`config.mk`:
```
export PLATFORM = asap7
export DESIGN_NAME = imem_stream_loader_flat
export DESIGN_NICKNAME = d
export VERILOG_FILES = /design/src/rtl/imem_stream_loader_if.sv /design/src/rtl/imem_stream_loader.sv /design/src/flat_wrapper.sv
export SDC_FILE = /design/constraint.sdc
export NUM_CORES = 1
export LEC_CHECK = 0
export BUFFER_PORTS_ARGS = -buffer_cell BUFx2_ASAP7_75t_R
export CAP_MARGIN = 10
export CELL_PAD_IN_SITES_DETAIL_PLACEMENT = 0
export CELL_PAD_IN_SITES_GLOBAL_PLACEMENT = 1
export CORE_ASPECT_RATIO = 1.25
export CORE_MARGIN = 2
export CORE_UTILIZATION = 25
export CORNER = TC
export CTS_BUF_LIST = BUFx4_ASAP7_75t_R BUFx8_ASAP7_75t_R
export CTS_CLUSTER_DIAMETER = 20
export CTS_CLUSTER_SIZE = 14
export DETAILED_ROUTE_END_ITERATION = 12
export HOLD_SLACK_MARGIN = 12.0
export PLACE_DENSITY = 0.46
export SYNTH_ARGS = -nofsm -noshare
export SYNTH_HDL_FRONTEND = slang
export SYNTH_SLANG_ARGS = --single-unit
```
`constraint.sdc`:
```
# times in ps, capacitances in fF
create_clock -name clk -period 485 [get_ports clk]
set_input_delay 24.25 -clock clk [delete_from_list [all_inputs] [get_ports clk]]
set_output_delay 24.25 -clock clk [all_outputs]
set_load 5 [all_outputs]
```
`src/rtl/imem_stream_loader_if.sv`:
```
// Handshake and memory-write bundle between a boot stream source and the instruction loader.
interface imem_stream_loader_if #(
  parameter int unsigned IMEM_DEPTH = 256,
  parameter int unsigned ADDR_W     = $clog2(IMEM_DEPTH)
);
  logic              start;
  logic [7:0]        rx_data;
  logic              rx_valid;
  logic              rx_ready;
  logic              imem_we;
  logic [ADDR_W-1:0] imem_waddr;
  logic [31:0]       imem_wdata;
  logic              cpu_rst;
  logic              busy;
  logic              done;
  logic              err;

  modport master (
    output start, rx_data, rx_valid,
    input  rx_ready, imem_we, imem_waddr, imem_wdata, cpu_rst, busy, done, err
  );

  modport slave (
    input  start, rx_data, rx_valid,
    output rx_ready, imem_we, imem_waddr, imem_wdata, cpu_rst, busy, done, err
  );
endinterface

```
`src/rtl/imem_stream_loader.sv`:
```
// Boot-time loader: takes a length-prefixed byte stream, packs little-endian words
// into instruction memory and keeps the CPU in reset until the program is complete.
module imem_stream_loader #(
  parameter int unsigned IMEM_DEPTH = 256,
  parameter int unsigned ADDR_W     = $clog2(IMEM_DEPTH)
) (
  input  logic                 clk,
  input  logic                 rst,
  imem_stream_loader_if.slave  bus
);

  typedef enum logic [2:0] {
    IDLE, LEN0, LEN1, DATA, LAST, DONE, ERR
  } state_t;

  state_t            state_q, state_d;
  logic [15:0]       len_q, len_d;
  logic [1:0]        lane_q, lane_d;
  logic [ADDR_W-1:0] idx_q, idx_d;
  logic [23:0]       word_q, word_d;

  logic              rx_ready_q, rx_ready_d;
  logic              we_q, we_d;
  logic [ADDR_W-1:0] waddr_q, waddr_d;
  logic [31:0]       wdata_q, wdata_d;
  logic              cpu_rst_q, cpu_rst_d;
  logic              busy_q, busy_d;
  logic              done_q, done_d;
  logic              err_q, err_d;

  logic              hs;
  logic [15:0]       hdr_len;
  logic              hdr_bad;
  logic              last_word;

  assign hs        = bus.rx_valid && rx_ready_q;
  assign hdr_len   = {bus.rx_data, len_q[7:0]};
  assign hdr_bad   = (hdr_len == 16'd0) || (32'(hdr_len) > 32'(IMEM_DEPTH));
  assign last_word = (16'(idx_q) == (len_q - 16'd1));

  // Next-state, datapath and registered-output decode
  always_comb begin
    state_d = state_q;
    len_d   = len_q;
    lane_d  = lane_q;
    idx_d   = idx_q;
    word_d  = word_q;
    we_d    = 1'b0;
    waddr_d = waddr_q;
    wdata_d = wdata_q;

    case (state_q)
      IDLE, DONE, ERR: begin
        if (bus.start) begin
          state_d = LEN0;
          idx_d   = '0;
          lane_d  = 2'd0;
        end
      end
      LEN0: begin
        if (hs) begin
          len_d[7:0] = bus.rx_data;
          state_d    = LEN1;
        end
      end
      LEN1: begin
        if (hs) begin
          len_d[15:8] = bus.rx_data;
          idx_d       = '0;
          lane_d      = 2'd0;
          state_d     = hdr_bad ? ERR : DATA;
        end
      end
      DATA: begin
        if (hs) begin
          if (lane_q == 2'd3) begin
            // Fourth byte completes the word; write goes out on the same edge
            we_d    = 1'b1;
            waddr_d = idx_q;
            wdata_d = {bus.rx_data, word_q};
            idx_d   = idx_q + ADDR_W'(1);
            lane_d  = 2'd0;
            if (last_word) state_d = LAST;
          end else begin
            case (lane_q)
              2'd0:    word_d[7:0]   = bus.rx_data;
              2'd1:    word_d[15:8]  = bus.rx_data;
              default: word_d[23:16] = bus.rx_data;
            endcase
            lane_d = lane_q + 2'd1;
          end
        end
      end
      LAST:    state_d = DONE;
      default: state_d = IDLE;
    endcase

    rx_ready_d = (state_d == LEN0) || (state_d == LEN1) || (state_d == DATA);
    busy_d     = rx_ready_d || (state_d == LAST);
    done_d     = (state_d == DONE);
    err_d      = (state_d == ERR);
    cpu_rst_d  = (state_d != DONE);
  end

  always_ff @(posedge clk or posedge rst) begin
    if (rst) begin
      state_q    <= IDLE;
      len_q      <= '0;
      lane_q     <= '0;
      idx_q      <= '0;
      word_q     <= '0;
      rx_ready_q <= 1'b0;
      we_q       <= 1'b0;
      waddr_q    <= '0;
      wdata_q    <= '0;
      cpu_rst_q  <= 1'b1;
      busy_q     <= 1'b0;
      done_q     <= 1'b0;
      err_q      <= 1'b0;
    end else begin
      state_q    <= state_d;
      len_q      <= len_d;
      lane_q     <= lane_d;
      idx_q      <= idx_d;
      word_q     <= word_d;
      rx_ready_q <= rx_ready_d;
      we_q       <= we_d;
      waddr_q    <= waddr_d;
      wdata_q    <= wdata_d;
      cpu_rst_q  <= cpu_rst_d;
      busy_q     <= busy_d;
      done_q     <= done_d;
      err_q      <= err_d;
    end
  end

  assign bus.rx_ready   = rx_ready_q;
  assign bus.imem_we    = we_q;
  assign bus.imem_waddr = waddr_q;
  assign bus.imem_wdata = wdata_q;
  assign bus.cpu_rst    = cpu_rst_q;
  assign bus.busy       = busy_q;
  assign bus.done       = done_q;
  assign bus.err        = err_q;

endmodule

```
`src/flat_wrapper.sv`:
```
// flat-port wrapper written by rule: the top's interface ports become plain ports
module imem_stream_loader_flat 
#(
  parameter int unsigned IMEM_DEPTH = 256,
  parameter int unsigned ADDR_W     = $clog2(IMEM_DEPTH)
)
  (clk, rst, bus_start, bus_rx_data, bus_rx_valid, bus_rx_ready, bus_imem_we, bus_imem_waddr, bus_imem_wdata, bus_cpu_rst, bus_busy, bus_done, bus_err);
  imem_stream_loader_if #(.IMEM_DEPTH(IMEM_DEPTH), .ADDR_W(ADDR_W)) bus_i ();
  input  logic clk;
  input  logic rst;
  input wire logic [$bits(bus_i.start)-1:0] bus_start;
  input wire logic [$bits(bus_i.rx_data)-1:0] bus_rx_data;
  input wire logic [$bits(bus_i.rx_valid)-1:0] bus_rx_valid;
  output wire logic [$bits(bus_i.rx_ready)-1:0] bus_rx_ready;
  output wire logic [$bits(bus_i.imem_we)-1:0] bus_imem_we;
  output wire logic [$bits(bus_i.imem_waddr)-1:0] bus_imem_waddr;
  output wire logic [$bits(bus_i.imem_wdata)-1:0] bus_imem_wdata;
  output wire logic [$bits(bus_i.cpu_rst)-1:0] bus_cpu_rst;
  output wire logic [$bits(bus_i.busy)-1:0] bus_busy;
  output wire logic [$bits(bus_i.done)-1:0] bus_done;
  output wire logic [$bits(bus_i.err)-1:0] bus_err;
  assign bus_i.start = bus_start;
  assign bus_i.rx_data = bus_rx_data;
  assign bus_i.rx_valid = bus_rx_valid;
  assign bus_rx_ready = bus_i.rx_ready;
  assign bus_imem_we = bus_i.imem_we;
  assign bus_imem_waddr = bus_i.imem_waddr;
  assign bus_imem_wdata = bus_i.imem_wdata;
  assign bus_cpu_rst = bus_i.cpu_rst;
  assign bus_busy = bus_i.busy;
  assign bus_done = bus_i.done;
  assign bus_err = bus_i.err;
  imem_stream_loader #(.IMEM_DEPTH(IMEM_DEPTH), .ADDR_W(ADDR_W)) u_core (.clk(clk), .rst(rst), .bus(bus_i));
endmodule
```
### Yosys cells after proc, flatten, opt, wreduce, memory -nomap -nowiden

Cells that the tools add are included.

* word-level logic and storage cells: 82
* input bits: 12
* bits in registers: 99
* output and inout bits: 46

* bitwise logic cells: 2
* $lt $le $gt $ge: 1
* $add $sub $neg: 3
* muxes and demuxes: 21
* reductions and logical operators: 19
* equality and inequality tests: 20

Operator list (count)
* 8-bit two-way mux: 4
* 8-bit one-hot mux with 3 select lines: 1
* 3-bit two-way mux: 7
* 3-bit == test, second input constant: 6
* 8-bit by 16-bit == test with 1-bit output: 1
* 16-bit by 9-bit greater-than comparator with 1-bit output, second input constant: 1
* 16-bit zero test: 1
* 4-bit AND reduction: 4
* 16-bit by 1-bit subtractor with 16-bit output, second input constant: 1
* 3-bit one-hot mux with 5 select lines: 1
* 3-bit by 2-bit == test with 1-bit output, second input constant: 4
* 8-bit by 1-bit adder with 8-bit output, second input constant: 1
* 2-bit two-way mux: 4
* 3-bit by 1-bit == test with 1-bit output, second input constant: 2
* 2-bit by 1-bit inequality test with 1-bit output, second input constant: 3
* 2-bit one-hot mux with 3 select lines: 1
* 5-bit AND reduction: 1
* 1-bit logical OR: 4
* 2-bit AND reduction: 2
* 3-bit zero test: 1
* 1-bit two-way mux: 3
* 3-bit inequality test, second input constant: 1
* 3-bit AND reduction: 1
* 3-bit nonzero test: 1
* 9 further kinds: 10

### Longest topological paths before layout

Gate-level depths: netlist (run 1).

* word-level depth: 10
* mapped depth: 9
* mapped depth without buffers: 6

### Least setup slack after synthesis (run 1)

No wires, ideal clock.

* path kind: register to register
* start point: register u_core.state_q[0]
* end point: register u_core.word_q[15]
* data arrival time: 293.6 ps
* cell stages (with the launch flop): 9
* slack: 172.6 ps
* cells stage by stage: DFFASRHQNx1 -> BUFx2 -> OR3x2 -> OR3x1 -> AO21x1 -> BUFx3 -> BUFx3 -> NAND2x1 -> OA21x2

* longest elaborated chain between the ends: 2

Ends and longest elaborated chain
* start, declared: RTL line imem_stream_loader.sv:16 `state_t state_q, state_d;`
* start signal, assigned: RTL line imem_stream_loader.sv:121 `state_q <= state_d;`
* 3-bit by 2-bit == test with 1-bit output: RTL line imem_stream_loader.sv:52 `case (state_q)`
* 4-bit AND reduction (no source line)
* end signal, assigned: RTL line imem_stream_loader.sv:125 `word_q <= word_d;`
* end, declared: RTL line imem_stream_loader.sv:20 `logic [23:0] word_q, word_d;`

No other way between the ends.
A chain may end at the register's enable or synchronous reset.

### Worst setup path after layout (run 1)

* start point: register u_core.len_q[0]
* end point: register u_core.err_q (netlist: u_core.bus.err)

* longest elaborated chain between the ends: 7
* elaborated cells between the ends (all ways): 12
* those cells by class: add/sub (1); order compare (1); eq/ne (2); mux (6); reduce/logical (2)

Ends and longest elaborated chain
* start, declared: RTL line imem_stream_loader.sv:17 `logic [15:0] len_q, len_d;`
* start signal, assigned: RTL line imem_stream_loader.sv:122 `len_q <= len_d;`
* 16-bit by 1-bit subtractor with 16-bit output: RTL line imem_stream_loader.sv:39 `assign last_word = (16'(idx_q) == (len_q - 16'd1));`
* 8-bit by 16-bit == test with 1-bit output: RTL line imem_stream_loader.sv:39
* 3-bit two-way mux: RTL line imem_stream_loader.sv:83 `if (last_word) state_d = LAST;`
* 3-bit two-way mux: RTL line imem_stream_loader.sv:76 `if (lane_q == 2'd3) begin`
* 3-bit two-way mux: RTL line imem_stream_loader.sv:75 `if (hs) begin`
* 3-bit one-hot mux with 5 select lines (*): RTL line imem_stream_loader.sv:52
* 3-bit == test (*): RTL line imem_stream_loader.sv:101 `err_d = (state_d == ERR);`
* named net u_core.err_d: RTL line imem_stream_loader.sv:29 `logic err_q, err_d;`
* end signal, assigned: RTL line imem_stream_loader.sv:133 `err_q <= err_d;`
* end, declared: RTL line imem_stream_loader.sv:29

Mark *: on every way through the listed nets, which the timed path passes. The rest lies on a longest branch.

==> impl_metrics.csv, run 1 <==
group,metric,value,unit
sta,max_freq,2720,MHz
synthesis,yosysSeqAreaShare,0.505,
placed_design,place_inst,769,
worst_setup_path,max_stage_delay,94,ps
worst_setup_path,critical_path_class,"flip-flop to flip-flop",
floorplanning,die_w,19.4,um
clocking,cts_root_buf,"BUFx4",
clocking,cts_buffers,9,
worst_setup_path,cp_top_family,"simple AND/OR/NAND/NOR gates",
global_routing,grt_overflow,0,
global_routing,grt_max_degree,60,
placed_design,pre_cts_slack,127,ps
route,vias,5114,
worst_setup_path,worstPathArrival,421,ps
sta,period_needed,368,ps
sta,rsz0062_at_grt,"false",
worst_setup_path,critPathLaunchType,"flip-flop",
synthesis,synthTopCellsByArea,"DFFASRHQNx1, OA21x2, NAND2x1",
route,drtIter0Drc,183,
worst_setup_path,crit_slowest_cell,"DFFASRHQNx1",
synthesis,yosysUniqueCellTypes,38,
route,drc_errors,0,
worst_hold_path,min_from,"bus_start",
worst_setup_path,r2r_cells,6,
layout,diodes,0,
layout,layout.nets,674,
sta,fin_tns_setup,0,ps
synthesis,syn_area_per_cell,0.150,um2
synthesis,ys_seq_elements,99,
synthesis,ys.warnings.count,1,
sta,clock_skew,5.66,ps
sta,slew_headroom,0.342,
synthesis,synth.largest_area_cell,"DFFASRHQNx1",
placed_design,place_hpwl,1230,um
worst_hold_path,holdPathEnd,"u_core.bus.cpu_rst$_DFF_PP1_",
synthesis,syn_inst,496,
clocking,insertion_delay,70,ps
floorplanning,die_h,23.3,um
route,wl_per_cell,2.27,um
worst_setup_path,reg2reg_slack,117,ps
sta,setup_slack,117,ps
clocking,ctsHtreeMaxLevel,3,
placed_design,postPlaceCellArea,85.0,um2
sta,drv_slew,0,
worst_setup_path,crit_path_max_fanout,9,
global_routing,grt_first_pass_wirelength,2780,um
floorplanning,initial_core_util,0.256,
floorplanning,die-area,452,um2
job,drv_cap,0,
worst_setup_path,end_kind,"flip-flop",
worst_hold_path,holdPathStages,5,
clocking,cts_sinks,99,
power,power_density,9670,nW/um2
synthesis,syn-cell-area,74.3,um2
status,status,"finished, final reports clean",
synthesis,yosys.area.top_type_share,0.505,
route,dr.pass1.iters,4,
layout,syn_to_final_growth,19.2,%
layout,drive_above_1_share,0.348,
clocking,clk_pin_slew,31,ps
clocking,postCtsSetupBuffers,0,
global_routing,grt_pass1_vias,4738,
worst_setup_path,cp_num_buf_inv,0,
placed_design,io_buffers,57,
clocking,cts_tree,"built",
worst_setup_path,reg2reg_to,"u_core.bus.err$_DFF_PP0_",
layout,post-route-cell-area,88.5,um2
sta,tightestPinTransition,210,ps
clocking,cts_buffer_depth,2,
power,vdd_drop_max,1710,uV
sta,hold_viol_final,0,
floorplanning,row_count,70,
route,finalWirelength,1830,um
worst_hold_path,min_path_type,"primary input to flip-flop",
worst_setup_path,r2r-start,"u_core.len_q[0]$_DFFE_PP0P_",
sta,period_share,0.759,
placed_design,gp_congestion,0.543,
floorplanning,ioPinCount,58,
layout,layoutNonFillerInstCount,807,
worst_setup_path,path_cells,"AND3x1 > AND4x1 > XNOR2x2 > NOR2x1 > AND5x1 > OA21x2",
global_routing,grt_util_all_layers,0.0496,
worst_setup_path,required,538,ps
clocking,ctsResizeCount,0,
power,p_leak,63.6,nW
sta,final-setup-viol-count,0,
route,antenna_left,0,
route,viasPerCell,6.34,
floorplanning,core,290,um2
==> through the flow <==
step                      hold slack [ps]   util  power (mW)
after floorplan                      34.9      -       0.685
after global placement               58.5  0.293       0.721
after detailed placement             58.5  0.293       0.722
after CTS                            14.2  0.305       0.865
after global routing                 15.9  0.305       0.893
final                                18.9  0.305       0.856
==> worst min-delay path, delay by kind of cell <==
family                 cells  cell delay (ps)
buffers and inverters      2               31
AO/OA/AOI/OAI              3               51
==> report_power, final <==
part / leakage [nW] / total [mW] / switching [mW] / internal, mW
clock: 2.03 / 0.139 / 0.0909 / 0.0480
combinational: 45.1 / 0.346 / 0.170 / 0.176
sequential: 16.5 / 0.371 / 0.0771 / 0.293
total: 63.6 / 0.856 / 0.338 / 0.518
==> placed cells by master, fill, tap and decap left out, drive strengths merged <==
| cell | Yosys | layout |
|---|---|---|
| OR2 | 5 | 5 |
| DFFASRHQN | 99 | 99 |
| NOR3 | 3 | 3 |
| NAND2 | 69 | 69 |
| INV | 67 | 72 |
| OAI21 | 7 | 7 |
| AOI211 | 1 | 1 |
| AO32 | 3 | 3 |
| OA21 | 89 | 89 |
| OA211 | 4 | 4 |
| OR5 | 2 | 2 |
| AOI22 | 2 | 2 |
| AO31 | 1 | 1 |
| NAND3 | 3 | 3 |
| OR3 | 11 | 11 |
| MAJ | 2 | 2 |
| AO21 | 26 | 26 |
| AO22 | 3 | 3 |
| XNOR2 | 12 | 12 |
| CKINVDC | 0 | 1 |
| AND3 | 13 | 13 |
| AOI21 | 4 | 4 |
| XOR2 | 4 | 4 |
| AND4 | 10 | 10 |
| AND5 | 4 | 4 |
| AND2 | 8 | 8 |
| BUF | 27 | 94 |
| OR4 | 6 | 6 |
| TIEHI | 1 | 99 |
| NOR2 | 9 | 9 |
| OA31 | 1 | 1 |
==> layout make-up <==
type	instances	area (um2)
clock buffer	10	1.09
clock inverter	6	0.802
sequential	99	37.5
tie	99	4.33
timing repair buffer	84	6.37
tap	140	4.08
fill	1377	201
multi-input combinational	302	31.3
inverter	67	2.99
==> state kept, by name, indices dropped and copies added (netlist names), 2 cells and up <==
register and cells:
u_core.idx_q 8, u_core.len_q 16, u_core.bus.imem_waddr 8, u_core.word_q 24
u_core.lane_q 2, u_core.bus.imem_wdata 32, u_core.state_q 3
==> synth_stat cells (all sizes together) <==
master and instances:
AND2 8, AND3 13, AND4 10, AND5 4, AO21 26, AO22 3, AO31 1, AO32 3
AOI21 4, AOI211 1, AOI22 2, BUF 27, DFFASRHQN 99, INV 67, MAJ 2, NAND2 69
NAND3 3, NOR2 9, NOR3 3, OA21 89, OA211 4, OA31 1, OAI21 7, OR2 5
OR3 11, OR4 6, OR5 2, TIEHI 1, XNOR2 12, XOR2 4
==> how the worst max path moves through the flow <==
stage	from	end	slack, ps	cells past startpoint
6_report	u_core.len_q[0]$_DFFE_PP0P_	u_core.bus.err$_DFF_PP0_	117	6
5_1_grt	u_core.state_q[1]$_DFF_PP0_	u_core.word_q[11]$_DFFE_PP0P_	102	6
4_1_cts	u_core.len_q[0]$_DFFE_PP0P_	u_core.bus.err$_DFF_PP0_	120	6
3_5_place_dp	u_core.state_q[0]$_DFF_PP0_	u_core.word_q[11]$_DFFE_PP0P_	127	6
3_3_place_gp	u_core.len_q[0]$_DFFE_PP0P_	u_core.bus.err$_DFF_PP0_	127	6
2_1_floorplan	rst	u_core.bus.cpu_rst$_DFF_PP1_	83	1
==> per-layer routing <==
metal / part of all wire / wire length (um) / vias up / global-route usage
M5: 0.034 / 62 / 0 / 0.0180
M1: - / - / 1865 / -
M6: 0 / 0 / 0 / 0
M3: 0.52 / 954 / 202 / 0.107
M4: 0.052 / 95 / 54 / 0.0120
M7: 0 / 0 / - / 0
M2: 0.39 / 720 / 2993 / 0.103
==> cells by family after synthesis <==
logic type,count (synthesis),synth area share
AND/OR/NAND/NOR,143,0.185
flip-flops,99,0.505
XOR/XNOR,16,0.0349
other,1,0.000589
buffers and inverters,94,0.0722
adder cells (fa/ha/maj),2,0.00353
AO/OA/AOI/OAI,141,0.199
==> what timing repair did <==
action	CTS	global route
hold buffers	22	0
endpoints found under the setup margin	0	0
endpoints found under the hold margin	108	0
Power figures use the tool's default switching activity.
==> run 2: changes to the inputs <==
--- a/config.mk
+++ b/config.mk
@@ -18,7 +18,7 @@
 export CTS_CLUSTER_SIZE = 14
 export DETAILED_ROUTE_END_ITERATION = 12
 export HOLD_SLACK_MARGIN = 12.0
-export PLACE_DENSITY = 0.46
+export PLACE_DENSITY = 0.48
 export SYNTH_ARGS = -nofsm -noshare
 export SYNTH_HDL_FRONTEND = slang
 export SYNTH_SLANG_ARGS = --single-unit
==> constraint.sdc (replaced) <==
# times in ps, capacitances in fF
create_clock -name clk -period 310 [get_ports clk]
set_input_delay 15.5 -clock clk [delete_from_list [all_inputs] [get_ports clk]]
set_output_delay 15.5 -clock clk [all_outputs]
set_load 5 [all_outputs]
==> impl_metrics.csv, run 2 (synthesis results as in run 1) <==
group,metric,value,unit
clocking,clk_pin_slew,33,ps
clocking,ctsHtreeMaxLevel,3,
sta,clock_skew,6.71,ps
floorplanning,die_w,19.4,um
clocking,cts_root_buf,"BUFx4",
sta,drv_slew,0,
route,dr.pass1.iters,2,
layout,layoutNonFillerInstCount,861,
clocking,cts_sinks,99,
sta,hold_viol_final,0,
layout,layout.nets,728,
placed_design,io_buffers,57,
route,wl_per_cell,2.18,um
placed_design,place_inst,808,
sta,tightestPinTransition,114,ps
route,drtIter0Drc,109,
route,wl_m2,768,um
power,power_density,15200,nW/um2
clocking,cts_buffer_depth,2,
sta,period_needed,311,ps
sta,rsz0062_at_grt,"true",
worst_setup_path,critPathLaunchType,"flip-flop",
sta,slew_headroom,0.644,
worst_hold_path,min_path_type,"primary input to flip-flop",
floorplanning,core,290,um2
placed_design,gp_congestion,0.540,
route,antenna_left,0,
route,drc_errors,0,
global_routing,grt_overflow,0,
layout,diodes,0,
layout,drive_above_1_share,0.402,
floorplanning,initial_core_util,0.256,
worst_setup_path,required,362,ps
sta,fin_hold_ws,19.7,ps
floorplanning,die-area,452,um2
sta,period_share,1.00,
route,vias,5248,
status,violations,"negative setup slack",
global_routing,grt_max_degree,56,
route,finalWirelength,1870,um
route,m4WireLength,90,um
layout,syn_to_final_growth,25.7,%
global_routing,grt_pass1_vias,4981,
global_routing,grt_first_pass_wirelength,2850,um
worst_setup_path,critical_path_class,"flip-flop to flip-flop",
clocking,cts_tree,"built",
clocking,insertion_delay,70,ps
power,vdd_drop_max,2930,uV
floorplanning,row_count,70,
clocking,cts_buffers,9,
global_routing,grt_util_all_layers,0.0506,
placed_design,place_hpwl,1310,um
sta,max_freq,3220,MHz
route,viasPerCell,6.10,
worst_setup_path,end_kind,"flip-flop",
layout,layout_common_cells,"DFFASRHQNx1, TIEHIx1, OA21x2",
sta,final-setup-viol-count,1,
sta,setup_slack,-0.586,ps
sta,fin_tns_setup,-0.586,ps
floorplanning,die_h,23.3,um
worst_setup_path,worstPathArrival,363,ps
floorplanning,ioPinCount,58,
status,status,"finished, violations left",
power,p_leak,71.4,nW
route,dr_wl_m3,968,um
layout,largest_register_ffs,32,
job,drv_cap,0,
worst_setup_path,crit_path_max_fanout,6,
run 2: area by class of cell:
class	count	area, um2
clock inverters	7	0.831
inverters	67	3.02
multi-input cells	302	31.5
well taps	140	4.08
tie cells	99	4.33
clock buffers	9	0.919
flip-flops and latches	99	37.5
fillers	1442	197
repair buffers	138	11.1
run 2: through the flow:
step	instance area (um2)	power (mW)	util	setup WS, ps
after floorplan	78.6	1.07	-	1.12
after global placement	88.6	1.19	0.306	4.13
after detailed placement	88.6	1.19	0.306	2.53
after CTS	93.0	1.42	0.321	0.478
after global routing	93.3	1.47	0.322	-7.70
final	93.3	1.42	0.322	-0.586
run 2: per-layer routing:
metal | track usage | share of wire | up-vias
M3 | 0.109 | 0.52 | 186
M4 | 0.0136 | 0.048 | 46
M5 | 0.0141 | 0.024 | 0
M2 | 0.108 | 0.41 | 3042
M7 | 0 | 0 | -
M1 | - | - | 1974
M6 | 0 | 0 | 0
run 2: power breakdown:
part / internal, mW / total (mW) / switching [mW]
sequential: 0.460 / 0.546 / 0.0859
combinational: 0.339 / 0.661 / 0.322
clock: 0.0647 / 0.208 / 0.143
total: 0.864 / 1.42 / 0.551
run 2: final timing paths:
kind	startpoint	to	slack (ps)	cells after the start
min in group asynchronous	rst	u_core.len_q[3]$_DFFE_PP0P_	29	6
setup reg to reg	u_core.len_q[1]$_DFFE_PP0P_	u_core.bus.busy$_DFF_PP0_	-0.6	6
setup / recovery	u_core.len_q[1]$_DFFE_PP0P_	u_core.bus.busy$_DFF_PP0_	-0.6	6
hold / removal	bus_rx_data[4]	u_core.len_q[12]$_DFFE_PP0P_	20	4
hold reg to reg	u_core.bus.imem_waddr[4]$_DFFE_PP0P_	u_core.bus.imem_waddr[4]$_DFFE_PP0P_	57	1
max in group asynchronous	rst	u_core.bus.done$_DFF_PP0_	189	7
run 2: worst max-delay path, cell delays in order, from the launching register on:
cell and delay [ps]:
DFFASRHQNx1 81, AND5x1 48, XNOR2x2 38, OA211x2 40, NAND3x2 24, OA21x2 32
OA31x2 30
run 2: repair_timing:
action / CTS / global route
setup buffers: 4 / 3
pin swaps: 5 / 2
endpoints found under the hold margin: 94 / 0
resized for setup: 1 / 2
endpoints found under the setup margin: 10 / 23
gates cloned: 0 / 0
hold buffers: 30 / 0
==> run 3: changes to the inputs <==
--- a/config.mk
+++ b/config.mk
@@ -10,7 +10,7 @@
 export CELL_PAD_IN_SITES_DETAIL_PLACEMENT = 0
 export CELL_PAD_IN_SITES_GLOBAL_PLACEMENT = 1
 export CORE_ASPECT_RATIO = 1.25
-export CORE_MARGIN = 2
+export CORE_MARGIN = 1
 export CORE_UTILIZATION = 25
 export CORNER = TC
 export CTS_BUF_LIST = BUFx4_ASAP7_75t_R BUFx8_ASAP7_75t_R
@@ -18,7 +18,9 @@
 export CTS_CLUSTER_SIZE = 14
 export DETAILED_ROUTE_END_ITERATION = 12
 export HOLD_SLACK_MARGIN = 12.0
+export MAX_ROUTING_LAYER = M5
 export PLACE_DENSITY = 0.48
+export SKIP_LAST_GASP = 1
 export SYNTH_ARGS = -nofsm -noshare
 export SYNTH_HDL_FRONTEND = slang
 export SYNTH_SLANG_ARGS = --single-unit
==> impl_metrics.csv, run 3 (synthesis results as in run 1) <==
group,metric,value,unit
status,status,"finished, final reports clean",
global_routing,grt_first_pass_wirelength,2690,um
power,pwr-share-clk,0.146,
layout,layout.nets,724,
floorplanning,row_count,71,
power,p_int,869,uW
clocking,ctsHtreeMaxLevel,3,
layout,largest_register_ffs,32,
power,p_comb_frac,0.464,
worst_hold_path,min_path_type,"primary input to flip-flop",
floorplanning,ioPinCount,58,
power,power_switching,537,uW
worst_setup_path,crit_slowest_cell,"DFFASRHQNx1",
global_routing,grt_pass1_vias,4816,
clocking,cts_buffer_depth,2,
sta,hold_viol_final,0,
global_routing,grt_overflow,0,
route,vias,5167,
clocking,cts_tree,"built",
worst_setup_path,cp_num_buf_inv,0,
floorplanning,core,295,um2
layout,layout_common_cells,"DFFASRHQNx1, TIEHIx1, OA21x2",
worst_setup_path,critPathLaunchType,"flip-flop",
sta,rsz0062_at_grt,"true",
worst_setup_path,max_stage_delay,80,ps
worst_setup_path,cp_top_family,"compound AO/OA/AOI/OAI gates",
clocking,cts_buffers,9,
layout,post-route-cell-area,93.0,um2
route,drc_errors,0,
floorplanning,die_w,17.4,um
sta,final-setup-viol-count,0,
worst_setup_path,required,361,ps
clocking,cts_sinks,99,
floorplanning,die_h,21.3,um
layout,drive_above_1_share,0.397,
route,drtIter0Drc,116,
placed_design,place_inst,813,
worst_setup_path,end_kind,"flip-flop",
sta,max_freq,3250,MHz
sta,slew_headroom,0.613,
sta,drv_slew,0,
clocking,cts_root_buf,"BUFx4",
placed_design,gp_congestion,0.614,
global_routing,grt_max_degree,50,
worst_setup_path,critical_path_class,"flip-flop to flip-flop",
floorplanning,die-area,370,um2
worst_setup_path,crit_path_max_fanout,6,
layout,syn_to_final_growth,25.2,%
route,wl_per_cell,2.06,um
route,antenna_left,0,
sta,period_needed,307,ps
worst_setup_path,worstPathArrival,359,ps
clocking,insertion_delay,69,ps
power,p_leak,71.4,nW
layout,diodes,0,
global_routing,grt_util_all_layers,0.0768,
sta,clock_skew,5.45,ps
route,viasPerCell,6.02,
route,finalWirelength,1770,um
placed_design,place_hpwl,1250,um
power,power_density,15100,nW/um2
placed_design,io_buffers,57,
route,dr.pass1.iters,3,
floorplanning,initial_core_util,0.252,
power,vdd_drop_max,2710,uV
worst_setup_path,path_cells,"AND5x1 > XNOR2x2 > OA211x2 > NAND3x2 > OA21x2 > OA211x2",
power,p_sw_frac,0.382,
worst_setup_path,cp_common_cell,"OA211x2",
sta,tightestPinTransition,124,ps
clocking,clk_pin_slew,31,ps
sta,period_share,0.992,
power,seqPwrFrac,0.389,
placed_design,postPlaceCellArea,89.0,um2
job,drv_cap,0,
layout,layoutNonFillerInstCount,859,
[run 3: changes by cell type in the layout (fill, tap and decap cells not counted)]
cell	change
CKINVDCx5p33	-1
BUFx2	-4
INVx3	-1
INVx1	+1
BUFx8	+1
INVx4	+1
BUFx6f	+2
BUFx3	-2
INVx5	-1
[run 3: cell type report]
class	instances	area, um2
fill	1494	202
tie	99	4.33
tap	142	4.14
timing repair buffer	134	10.9
multi-input combinational	302	31.5
inverter	67	3.00
clock buffer	10	1.09
sequential	99	37.5
clock inverter	6	0.481
[run 3: path summary, 6_finish.rpt]
| check | start | endpoint | slack (ps) | depth (start not counted) |
|---|---|---|---|---|
| worst min-delay path | bus_rx_data[5] | u_core.bus.imem_wdata[29]$_DFFE_PP0P_ | 18 | 4 |
| max in group asynchronous | rst | u_core.bus.cpu_rst$_DFF_PP1_ | 198 | 6 |
| worst max register to register | u_core.len_q[1]$_DFFE_PP0P_ | u_core.bus.rx_ready$_DFF_PP0_ | 3 | 6 |
| worst max-delay path | u_core.len_q[1]$_DFFE_PP0P_ | u_core.bus.rx_ready$_DFF_PP0_ | 3 | 6 |
| worst min register to register | u_core.bus.imem_waddr[2]$_DFFE_PP0P_ | u_core.bus.imem_waddr[2]$_DFFE_PP0P_ | 57 | 1 |
| min in group asynchronous | rst | u_core.len_q[4]$_DFFE_PP0P_ | 20 | 6 |
[run 3: power groups by stage]
stage	logic [mW]	clock network, mW	registers, mW
CTS	0.644	0.213	0.552
detailed placement	0.630	0	0.563
global route	0.686	0.224	0.554
finish	0.653	0.206	0.547
floorplan	0.517	0	0.555
global placement	0.628	0	0.564
[run 3: layer usage]
layer | wire [um] | share of wire | vias to the layer above | global-route usage
M7 | 0 | 0 | - | -
M3 | 930 | 0.53 | 165 | 0.126
M1 | - | - | 1966 | -
M5 | 54 | 0.031 | 0 | 0.0198
M6 | 0 | 0 | 0 | -
M2 | 702 | 0.40 | 2985 | 0.127
M4 | 80 | 0.045 | 51 | 0.0133
[run 3: stage by stage]
| stage | setup slack [ps] | hold WS (ps) | power (mW) | util | TNS [ps] |
|---|---|---|---|---|---|
| after floorplan | 1.12 | 26.2 | 1.07 | - | 0 |
| after global placement | 0.611 | 40.0 | 1.19 | 0.302 | 0 |
| after detailed placement | -1.41 | 38.5 | 1.19 | 0.302 | -2.52 |
| after CTS | 0.155 | 13.1 | 1.41 | 0.314 | 0 |
| after global routing | -4.02 | 15.0 | 1.46 | 0.315 | -10.6 |
| final | 2.51 | 17.8 | 1.41 | 0.315 | 0 |
[run 3: tightest hold or removal path, delay by kind of cell]
kind	cells	cell delay, ps
buffers and inverters	3	61
AO/OA/AOI/OAI	1	27
[run 3: timing repair]
action / CTS / global route
hold buffers: 25 / 1
gates resized for setup: 2 / 0
endpoints found under the setup margin: 5 / 34
pin swaps: 7 / 6
hold endpoints to repair: 101 / 1
setup buffers: 1 / 3
